## config.mk

```make
export PLATFORM = asap7
export DESIGN_NAME = gpio_irq_ctrl
export DESIGN_NICKNAME = d
export VERILOG_FILES = /design/src/rtl/gpio_irq_ctrl.sv
export SDC_FILE = /design/constraint.sdc
export NUM_CORES = 1
export LEC_CHECK = 0
export BUFFER_PORTS_ARGS = -buffer_cell BUFx4_ASAP7_75t_R
export CAP_MARGIN = 20
export CORE_MARGIN = 1.5
export CORE_UTILIZATION = 30
export CORNER = WC
export CTS_CLUSTER_SIZE = 20
export DETAILED_ROUTE_END_ITERATION = 10
export PLACE_DENSITY = 0.54
export SYNTH_ARGS = -nofsm -noshare
export SYNTH_HDL_FRONTEND = slang
export SYNTH_SLANG_ARGS = --single-unit
```

## constraint.sdc

```tcl
# times in ps, capacitances in fF
create_clock -name HCLK -period 780 [get_ports HCLK]
set_clock_uncertainty 15 [all_clocks]
set_input_delay 156 -clock HCLK [delete_from_list [all_inputs] [get_ports HCLK]]
set_output_delay 156 -clock HCLK [all_outputs]
set_load 1 [all_outputs]
```

## src/rtl/gpio_irq_ctrl.sv

```systemverilog
// Per-pin GPIO interrupt controller: pad synchroniser, prescaled debounce
// filter, level/edge event detection, sticky raw status with clear strobes,
// masked status and one combined interrupt line.
module gpio_irq_ctrl #(
    parameter int SZ      = 8,
    parameter int DB_W    = 8,
    parameter int PRESC_W = 16
) (
    input  logic               HCLK,
    input  logic               HRESET,
    input  logic [SZ-1:0]      GPIO_DIN,
    input  logic [SZ-1:0]      GPIO_OE,
    input  logic [SZ-1:0]      IM,
    input  logic [SZ-1:0]      TYPE,
    input  logic [SZ-1:0]      POL,
    input  logic [SZ-1:0]      BOTH,
    input  logic [SZ-1:0]      DB_EN,
    input  logic [DB_W-1:0]    DB_CNT,
    input  logic [PRESC_W-1:0] DB_PRESC,
    input  logic [SZ-1:0]      ICR,
    output logic [SZ-1:0]      DIN_SYNC,
    output logic [SZ-1:0]      RIS,
    output logic [SZ-1:0]      MIS,
    output logic               IRQ
);

    logic [SZ-1:0]            s1_q, s2_q;
    logic [SZ-1:0]            filt_q, filt_d;
    logic [SZ-1:0][DB_W-1:0]  dbc_q, dbc_d;
    logic [PRESC_W-1:0]       presc_q, presc_d;
    logic [SZ-1:0]            fd_q;
    logic [SZ-1:0]            ris_q, ris_d;
    logic [1:0]               arm_q, arm_d;

    logic                     tick;
    logic                     armed;
    logic [SZ-1:0]            f;
    logic [SZ-1:0]            rise, fall;
    logic [SZ-1:0]            ev_lvl, ev_edge, ev;

    // Two-flop synchroniser on the asynchronous pad inputs
    always_ff @(posedge HCLK or posedge HRESET) begin
        if (HRESET) begin
            s1_q <= '0;
            s2_q <= '0;
        end else begin
            s1_q <= GPIO_DIN;
            s2_q <= s1_q;
        end
    end

    // Debounce tick prescaler; a lowered DB_PRESC below the count wraps straight to 0
    always_comb begin
        tick    = (presc_q == DB_PRESC);
        presc_d = (presc_q >= DB_PRESC) ? '0 : presc_q + PRESC_W'(1);
    end

    // Per-pin debounce: count ticks while the synchronised value differs from the filter
    always_comb begin
        filt_d = filt_q;
        dbc_d  = dbc_q;
        for (int i = 0; i < SZ; i++) begin
            if (s2_q[i] == filt_q[i]) begin
                dbc_d[i] = '0;
            end else if (tick) begin
                // >= keeps the counter bounded when DB_CNT is lowered mid-count
                if (dbc_q[i] >= DB_CNT) begin
                    filt_d[i] = s2_q[i];
                    dbc_d[i]  = '0;
                end else begin
                    dbc_d[i] = dbc_q[i] + DB_W'(1);
                end
            end
        end
    end

    // Filtered pin value, edge detection and event qualification
    always_comb begin
        f       = (DB_EN & filt_q) | (~DB_EN & s2_q);
        rise    = f & ~fd_q;
        fall    = ~f & fd_q;
        ev_lvl  = ~(f ^ POL);
        ev_edge = (BOTH & (rise | fall)) | (~BOTH & ((POL & rise) | (~POL & fall)));
        ev      = ((TYPE & ev_edge) | (~TYPE & ev_lvl)) & ~GPIO_OE & {SZ{armed}};
    end

    // Sticky status: a new event wins over a simultaneous clear strobe
    always_comb begin
        ris_d = ev | (ris_q & ~ICR);
    end

    // Arming counter holds off events until edge history is valid after reset
    always_comb begin
        armed = (arm_q == 2'd3);
        arm_d = armed ? arm_q : arm_q + 2'd1;
    end

    // State registers for filter, prescaler, edge history, status and arming
    always_ff @(posedge HCLK or posedge HRESET) begin
        if (HRESET) begin
            filt_q  <= '0;
            dbc_q   <= '0;
            presc_q <= '0;
            fd_q    <= '0;
            ris_q   <= '0;
            arm_q   <= '0;
        end else begin
            filt_q  <= filt_d;
            dbc_q   <= dbc_d;
            presc_q <= presc_d;
            fd_q    <= f;
            ris_q   <= ris_d;
            arm_q   <= arm_d;
        end
    end

    assign DIN_SYNC = f;
    assign RIS      = ris_q;
    assign MIS      = ris_q & IM;
    assign IRQ      = |(ris_q & IM);

endmodule
```

==> results of run 1 <==
## Yosys cell counts, drive strengths merged
cell       instances
NOR2              24
TIEHI              1
OAI21             55
OR4               26
AO22              16
AND4               2
OA21              49
AND5               4
AOI211             3
OA211             57
OR5                8
AO21              15
MAJ               15
AND3              22
BUF               68
AOI21             13
OR3               48
XNOR2             57
AND2              36
DFFASRHQN        122
OA22              18
XOR2              12
NAND2             21
OR2               30
INV               48
NOR3               1
OA31               1
## power groups by stage
stage	sequential, µW	clock, µW	combinational, µW
3_3_place_gp	117	0	69.6
6_report	115	152	69.6
4_1_cts	115	155	70.0
5_1_grt	115	161	73.6
2_1_floorplan	115	0	52.5
3_5_place_dp	117	0	70.0
## layout make-up
type	instances	share of cell area, %
Multi-Input combinational cell	533	44.4
Timing Repair Buffer	118	8.90
Clock buffer	19	2.80
Inverter	48	1.59
Tap cell	142	3.07
Clock inverter	12	0.963
Tie cell	122	3.96
Sequential cell	122	34.3
## metal layers
metal | routed length, µm | global-route usage, % | share of wire [%]
M2 | 943 | 12.7 | 39
M3 | 1210 | 11.9 | 50
M4 | 121 | 1.77 | 5.0
M5 | 123 | 2.36 | 5.1
M6 | 0 | 0 | 0
M7 | 0 | 0 | 0
## stage by stage
stage               utilization, %  instance area (µm²)  hold WS [ps]  instances
detailed placement            34.8                  130          52.8       1085
CTS                           36.2                  135          18.4       1116
global route                  36.2                  135          12.7       1116
finish                        36.2                  135          24.7       1116
floorplan                        -                  119          52.2        893
global placement              34.8                  130          52.9       1085
## critical path, cell delays in order, from the launching register on
cell	delay [ps]
DFFASRHQNx1	92
INVx1	24
AND2x2	37
OR4x1	63
OR5x1	74
BUFx4	43
## how the worst max path moves through the flow
stage                                 from               endpoint  cells after the start
after floorplan                     HRESET       RIS[0]$_DFF_PP0_                      1
after global placement        DB_PRESC[15]  filt_q[2]$_DFFE_PP0P_                      8
after detailed placement      DB_PRESC[15]  filt_q[0]$_DFFE_PP0P_                      8
after CTS                 RIS[0]$_DFF_PP0_                    IRQ                      5
after global routing      RIS[0]$_DFF_PP0_                    IRQ                      5
final                     RIS[0]$_DFF_PP0_                    IRQ                      5
## cell families (layout without fill, tap and decap cells)
kind of cell	count (synthesis)	in the layout	synth area share (%)
adder cells (fa/ha/maj)	15	15	1.73
flip-flops	122	122	40.7
buffers and inverters	116	197	6.73
other	1	122	0.0385
XOR/XNOR	69	69	9.82
AND/OR/NAND/NOR	222	222	17.9
AO/OA/AOI/OAI	227	227	23.2
## sequential cells by signal, indices dropped and copies added, names as in the netlist
name / count
filt_q: 8
dbc_q: 64
s2_q: 8
presc_q: 16
RIS: 8
fd_q: 8
arm_q: 2
s1_q: 8
==> reports/metrics.csv, run 1 <==
metric;value;unit
worst_pin_slew;230;ps
ant_nets;0;
synth_area_leader_cell;DFFASRHQNx1;
peakVddDrop;1280;µV
grt_usage;5.88;%
dp_slack;138;ps
antennaDiodeCount;0;
fin_tns_setup;0;ps
die_area;505;µm²
finalSetupViolCount;0;
power_switching;104;µW
dp_hpwl;1770;µm
rsz0062_at_grt;false;
p_total;336;µW
setup_slack;151;ps
p_comb_share;20.7;%
critPathCaptureType;output pin;
slew_headroom;28.1;%
p_int;230;µW
synthTopCellsByArea;DFFASRHQNx1 41%, XNOR2x2 7.0%, OA211x2 5.8%, OAI21x1 5.6%, OA21x2 4.4%;
most-common-layout-cells;122 x DFFASRHQNx1, 122 x TIEHIx1, 115 x BUFx4;
grt_max_degree;59;
grt_pass1_vias;7199;
status;completed;
io_pins;115;
drv_cap;0;
clkLatencyLatePin;127;ps
via_count;7771;
dieWidth;22.5;µm
chipHeight;22.5;µm
area_growth_syn_to_layout;18.5;%
via_per_inst;6.96;
worstPathArrival;458;ps
swShare;31.1;%
path_max_fanout;2;
finalHoldViolations;0;
hold-path-endpoint;s1_q[7]$_DFF_PP0_;
fin_crit;629;ps
ys_seq_area_share;40.7;%
drt-initial-drc-count;216;
place.gp.congestion;0.544;
hold_depth;1;
post_cts.repair.setup_buffers;0;
rows;71;
syn_area_per_cell;0.147;µm²
power_frac_seq;34.1;%
crit_path_start_kind;flop;
reg2reg_slack;191;ps
htree_levels;4;
core;373;µm²
p_leak;1.47;µW
place.port_buffers;114;
clk_pin_slew_worst_paths;25;ps
rr_worst_depth;7;
wl;2400;µm
syn_inst;772;
multiInputGateArea;59.8;µm²
yosys.cell_types.count;33;
r2r_end;filt_q[0]$_DFFE_PP0P_;
ys_warn_count;1;
cts_hold_buf;0;
cts_num_sinks;122;
hp-class;primary input to flop;
slew_viol_final;0;
powerDensity;2490;nW/µm²
fillerInstances;1803;
fmax;1590;MHz
required;609;ps
grt_pass1_wl;3780;µm
wl_per_cell;2.15;µm
grt.overflow.total;0;
nNetsFinal;1052;
cts-buffers-inserted;17;
drive_gt1_share;43.3;%
yosys_register_bits;122;
cts_buffer_depth;2;
critPathKind;flop to output pin;
start_util;30.5;%
first_pass_iters;4;
cts_tree;done;
cts_root_buffer;BUFx4;
drc;0;
netlist_area;114;µm²
p_clk_share;45.2;%
synth_top_area_share;40.7;%
hold_start;GPIO_DIN[7];
seqCellArea;46.2;µm²
r2r_start;presc_q[0]$_DFF_PP0_;
min_period_over_period;80.6;%
postCtsResizedCells;0;
Power figures use the tool's default switching activity.
==> inputs of run 2 (changes only) <==
- PLACE_DENSITY: 0.54 -> 0.55
- clock period: 780 -> 559 ps (I/O delays scaled with it)
==> reports/metrics.csv, run 2 (synthesized netlist as in run 1, its figures left out) <==
metric;value;unit
regMostFlops;dbc_q;
chipHeight;22.5;µm
hp-class;primary input to flop;
cts_tree;done;
most-common-layout-cells;122 x DFFASRHQNx1, 122 x TIEHIx1, 114 x BUFx4;
powerDensity;3430;nW/µm²
peakVddDrop;2100;µV
wl;2390;µm
wl_per_cell;2.02;µm
drt-initial-drc-count;125;
fin_tns_setup;0;ps
r2r_end;dbc_q[11]$_DFFE_PP0P_;
final_area;140;µm²
cts_buffer_depth;2;
grt_pass1_vias;7507;
path_cells;INVx1 -> AND2x2 -> OR4x1 -> OR5x1 -> BUFx4f;
whs;11.2;ps
cts_num_sinks;122;
worst_pin_slew;207;ps
finalHoldViolations;0;
cp.depth;5;
grt_pass1_wl;3730;µm
clkLatencyLatePin;125;ps
setup_slack;0.122;ps
grt_max_degree;58;
start_util;30.5;%
worstPathArrival;432;ps
critPathTopFamily;simple AND/OR/NAND/NOR gates;
via_count;8148;
crit_start;RIS[2]$_DFF_PP0_;
via_per_inst;6.90;
dp_hpwl;1780;µm
reg.largest.list;dbc_q x64, presc_q x16;
core;373;µm²
crit_end;IRQ;
r2r_start;presc_q[13]$_DFF_PP0_;
place_area;133;µm²
drc;0;
slowest_delay;88;ps
fin_crit;559;ps
place.port_buffers;114;
critPathCaptureType;output pin;
first_pass_iters;4;
rows;71;
rr_worst_depth;6;
path_max_fanout;2;
nNetsFinal;1118;
drv_cap;0;
grtUsagem4;1.92;%
area_growth_syn_to_layout;23.1;%
largest_reg_flops;64;
slew_viol_final;0;
grt.busiest_layer;M2;
crit_path_start_kind;flop;
required;432;ps
cts_root_buffer;BUFx4;
cts-buffers-inserted;17;
die_area;505;µm²
drive_gt1_share;46.9;%
p_total;480;µW
clk_pin_slew_worst_paths;21;ps
slew_headroom;35.2;%
finalSetupViolCount;0;
slowest_stage;DFFASRHQNx1;
grt_use_m3;11.2;%
m2_usage;12.9;%
io_pins;115;
antennaDiodeCount;0;
reg2reg_slack;13;ps
fmax;1790;MHz
place.gp.congestion;0.539;
p_leak;1.56;µW
grt.overflow.total;0;
min_period_over_period;100;%
htree_levels;4;
ant_nets;0;
dp_slack;-26.9;ps
rsz0062_at_grt;true;
dieWidth;22.5;µm
critPathKind;flop to output pin;
critical_path_buf_inv_count;2;
status;completed;
grt_usage;5.70;%
-- run 2: changes by cell type in the layout (fill, tap and decap cells not counted), sizes merged --
cell     change
INV          -6
CKINVDC      -1
BUF         +72
-- run 2: power by group --
part	switching (µW)	internal, µW
combinational	46.0	63.0
clock	82.6	131
sequential	9.18	146
total	138	341
-- run 2: final cells by class --
type	count	area [µm²]
Tap cell	142	4.14
Multi-Input combinational cell	533	59.8
Sequential cell	122	46.2
Clock inverter	5	0.408
Clock buffer	25	4.52
Timing Repair Buffer	184	17.4
Fill cell	1809	233
Inverter	48	2.16
Tie cell	122	5.34
-- run 2: how the worst min path moves through the flow --
stage / startpoint / cells after the start / endpoint / slack [ps]
4_1_cts: GPIO_DIN[5] / 2 / s1_q[5]$_DFF_PP0_ / 6
3_3_place_gp: s1_q[0]$_DFF_PP0_ / 1 / s2_q[0]$_DFF_PP0_ / 52
3_5_place_dp: s1_q[7]$_DFF_PP0_ / 1 / s2_q[7]$_DFF_PP0_ / 53
2_1_floorplan: s1_q[0]$_DFF_PP0_ / 1 / s2_q[0]$_DFF_PP0_ / 52
6_report: GPIO_DIN[4] / 2 / s1_q[4]$_DFF_PP0_ / 11
5_1_grt: GPIO_DIN[6] / 2 / s1_q[6]$_DFF_PP0_ / 1
-- run 2: per-stage QoR --
stage | cells | util (%)
CTS | 1172 | 37.4
global route | 1181 | 37.6
floorplan | 893 | -
finish | 1181 | 37.6
detailed placement | 1119 | 35.6
global placement | 1119 | 35.6
-- run 2: timing repair --
| item | CTS | global route |
|---|---|---|
| hold endpoints to repair | 16 | 0 |
| setup buffers | 7 | 9 |
| pin swaps | 4 | 5 |
| setup endpoints to repair | 1 | 10 |
| gates resized for setup | 1 | 0 |
| hold buffers | 16 | 0 |
-- run 2: routing by layer --
layer	routed length [µm]	part of all wire, %
M7	0	0
M6	0	0
M5	99	4.1
M4	151	6.3
M3	1170	49
M2	963	40
==> inputs of run 3 (changes only) <==
- CELL_PAD_IN_SITES_DETAIL_PLACEMENT: not set -> 0
- CELL_PAD_IN_SITES_GLOBAL_PLACEMENT: not set -> 1
- PLACE_DENSITY: 0.55 -> 0.64
==> reports/metrics.csv, run 3 (synthesized netlist as in run 1, its figures left out) <==
metric;value;unit
htree_levels;4;
dp_hpwl;1850;µm
regMostFlops;dbc_q;
required;432;ps
path_cells;INVx1 -> AND2x2 -> OR4x1 -> OR5x1 -> BUFx4f;
slowest_delay;87;ps
cts_num_sinks;122;
grt_pass1_vias;7691;
grt_max_degree;54;
cts_buffer_depth;2;
die_area;505;µm²
finalSetupViolCount;0;
critPathCaptureType;output pin;
worst_pin_slew;168;ps
path_max_fanout;2;
reg.largest.list;dbc_q x64, presc_q x16;
stdcell_count;1186;
drv_cap;0;
antennaDiodeCount;0;
rows;71;
p_total;480;µW
crit_path_start_kind;flop;
nNetsFinal;1121;
rsz0062_at_grt;true;
cts-buffers-inserted;17;
critPathKind;flop to output pin;
dieWidth;22.5;µm
cts_tree;done;
first_pass_iters;4;
wl;2460;µm
place.port_buffers;114;
fin_crit;559;ps
critical_path_buf_inv_count;2;
cts_root_buffer;BUFx4;
powerDensity;3430;nW/µm²
whs;10.3;ps
via_per_inst;6.87;
reg2reg_slack;11;ps
min_period_over_period;100;%
grt_usage;5.95;%
critPathTopFamily;simple AND/OR/NAND/NOR gates;
chipHeight;22.5;µm
largest_reg_flops;64;
most-common-layout-cells;122 x DFFASRHQNx1, 122 x TIEHIx1, 114 x BUFx4;
peakVddDrop;1320;µV
slew_viol_final;0;
finalHoldViolations;0;
grt_pass1_wl;3840;µm
clkLatencyLatePin;127;ps
start_util;30.5;%
drt-initial-drc-count;161;
status;completed;
area_growth_syn_to_layout;23.3;%
drc;0;
ant_nets;0;
core;373;µm²
slew_headroom;47.5;%
io_pins;115;
place_inst;1121;
p_leak;1.56;µW
via_count;8142;
wl_per_cell;2.07;µm
place.gp.congestion;0.530;
drive_gt1_share;47.1;%
fin_util;37.6;%
grt.overflow.total;0;
fmax;1790;MHz
hp-class;primary input to flop;
clk_pin_slew_worst_paths;22;ps
slowest_stage;DFFASRHQNx1;
worstPathArrival;432;ps
[run 3: cell count changes in the layout (fill, tap and decap cells not counted)]
| cell | before | now |
|---|---|---|
| INVx5 | 1 | 2 |
| INVx4 | 3 | 4 |
| BUFx8 | 3 | 2 |
| BUFx6f | 8 | 7 |
| INVx3 | 2 | 4 |
| BUFx2 | 62 | 65 |
[run 3: where the power goes]
part           switching [µW]  total, µW  internal [µW]
combinational            45.7        109           62.4
clock                    86.5        215            128
sequential               9.79        156            146
total                     142        480            337
[run 3: layout make-up]
cell class              count  area, µm²
tie cells                 122       5.34
clock buffers              23       4.27
clock inverters             9      0.744
inverters                  48       2.16
flip-flops and latches    122       46.2
repair buffers            187       17.5
fillers                  1826        232
multi-input cells         533       59.8
well taps                 142       4.14
[run 3: timing repair]
| item | 4_1_cts | 5_1_grt |
|---|---|---|
| resized for setup | 1 | 0 |
| hold buffers | 16 | 10 |
| setup buffers | 6 | 1 |
| endpoints found under the hold margin | 16 | 10 |
| endpoints found under the setup margin | 1 | 1 |
| pin swaps | 3 | 0 |
[run 3: stage by stage]
stage | setup TNS, ps | worst slack (ps) | cell area (µm²)
after floorplan | 0 | 16.9 | 119
after global placement | -194 | -18.4 | 133
after detailed placement | -263 | -21.5 | 133
after CTS | -6.83 | -6.83 | 139
after global routing | -25.6 | -25.6 | 140
final | 0 | 0.212 | 140
[run 3: final timing paths]
check,end,cells past startpoint,from
setup reg to reg,dbc_q[23]$_DFFE_PP0P_,7,presc_q[15]$_DFF_PP0_
hold reg to reg,s2_q[3]$_DFF_PP0_,1,s1_q[3]$_DFF_PP0_
setup / recovery,IRQ,5,RIS[2]$_DFF_PP0_
max in group asynchronous,dbc_q[47]$_DFFE_PP0P_,3,HRESET
min in group asynchronous,fd_q[4]$_DFF_PP0_,2,HRESET
hold / removal,RIS[7]$_DFF_PP0_,3,GPIO_OE[7]
[run 3: metal layers]
layer  wire length (µm)  vias up  global-route usage, %
M1                    -     3094                      -
M5                  106        0                   2.17
M7                    0        -                      0
M6                    0        0                      0
M3                 1250      328                   12.3
M4                  139       97                   2.03
M2                  958     4623                   12.5
[run 3: tightest hold or removal path: stages]
cell     delay [ps]
BUFx4            27
OR4x1            24
OAI21x1          11
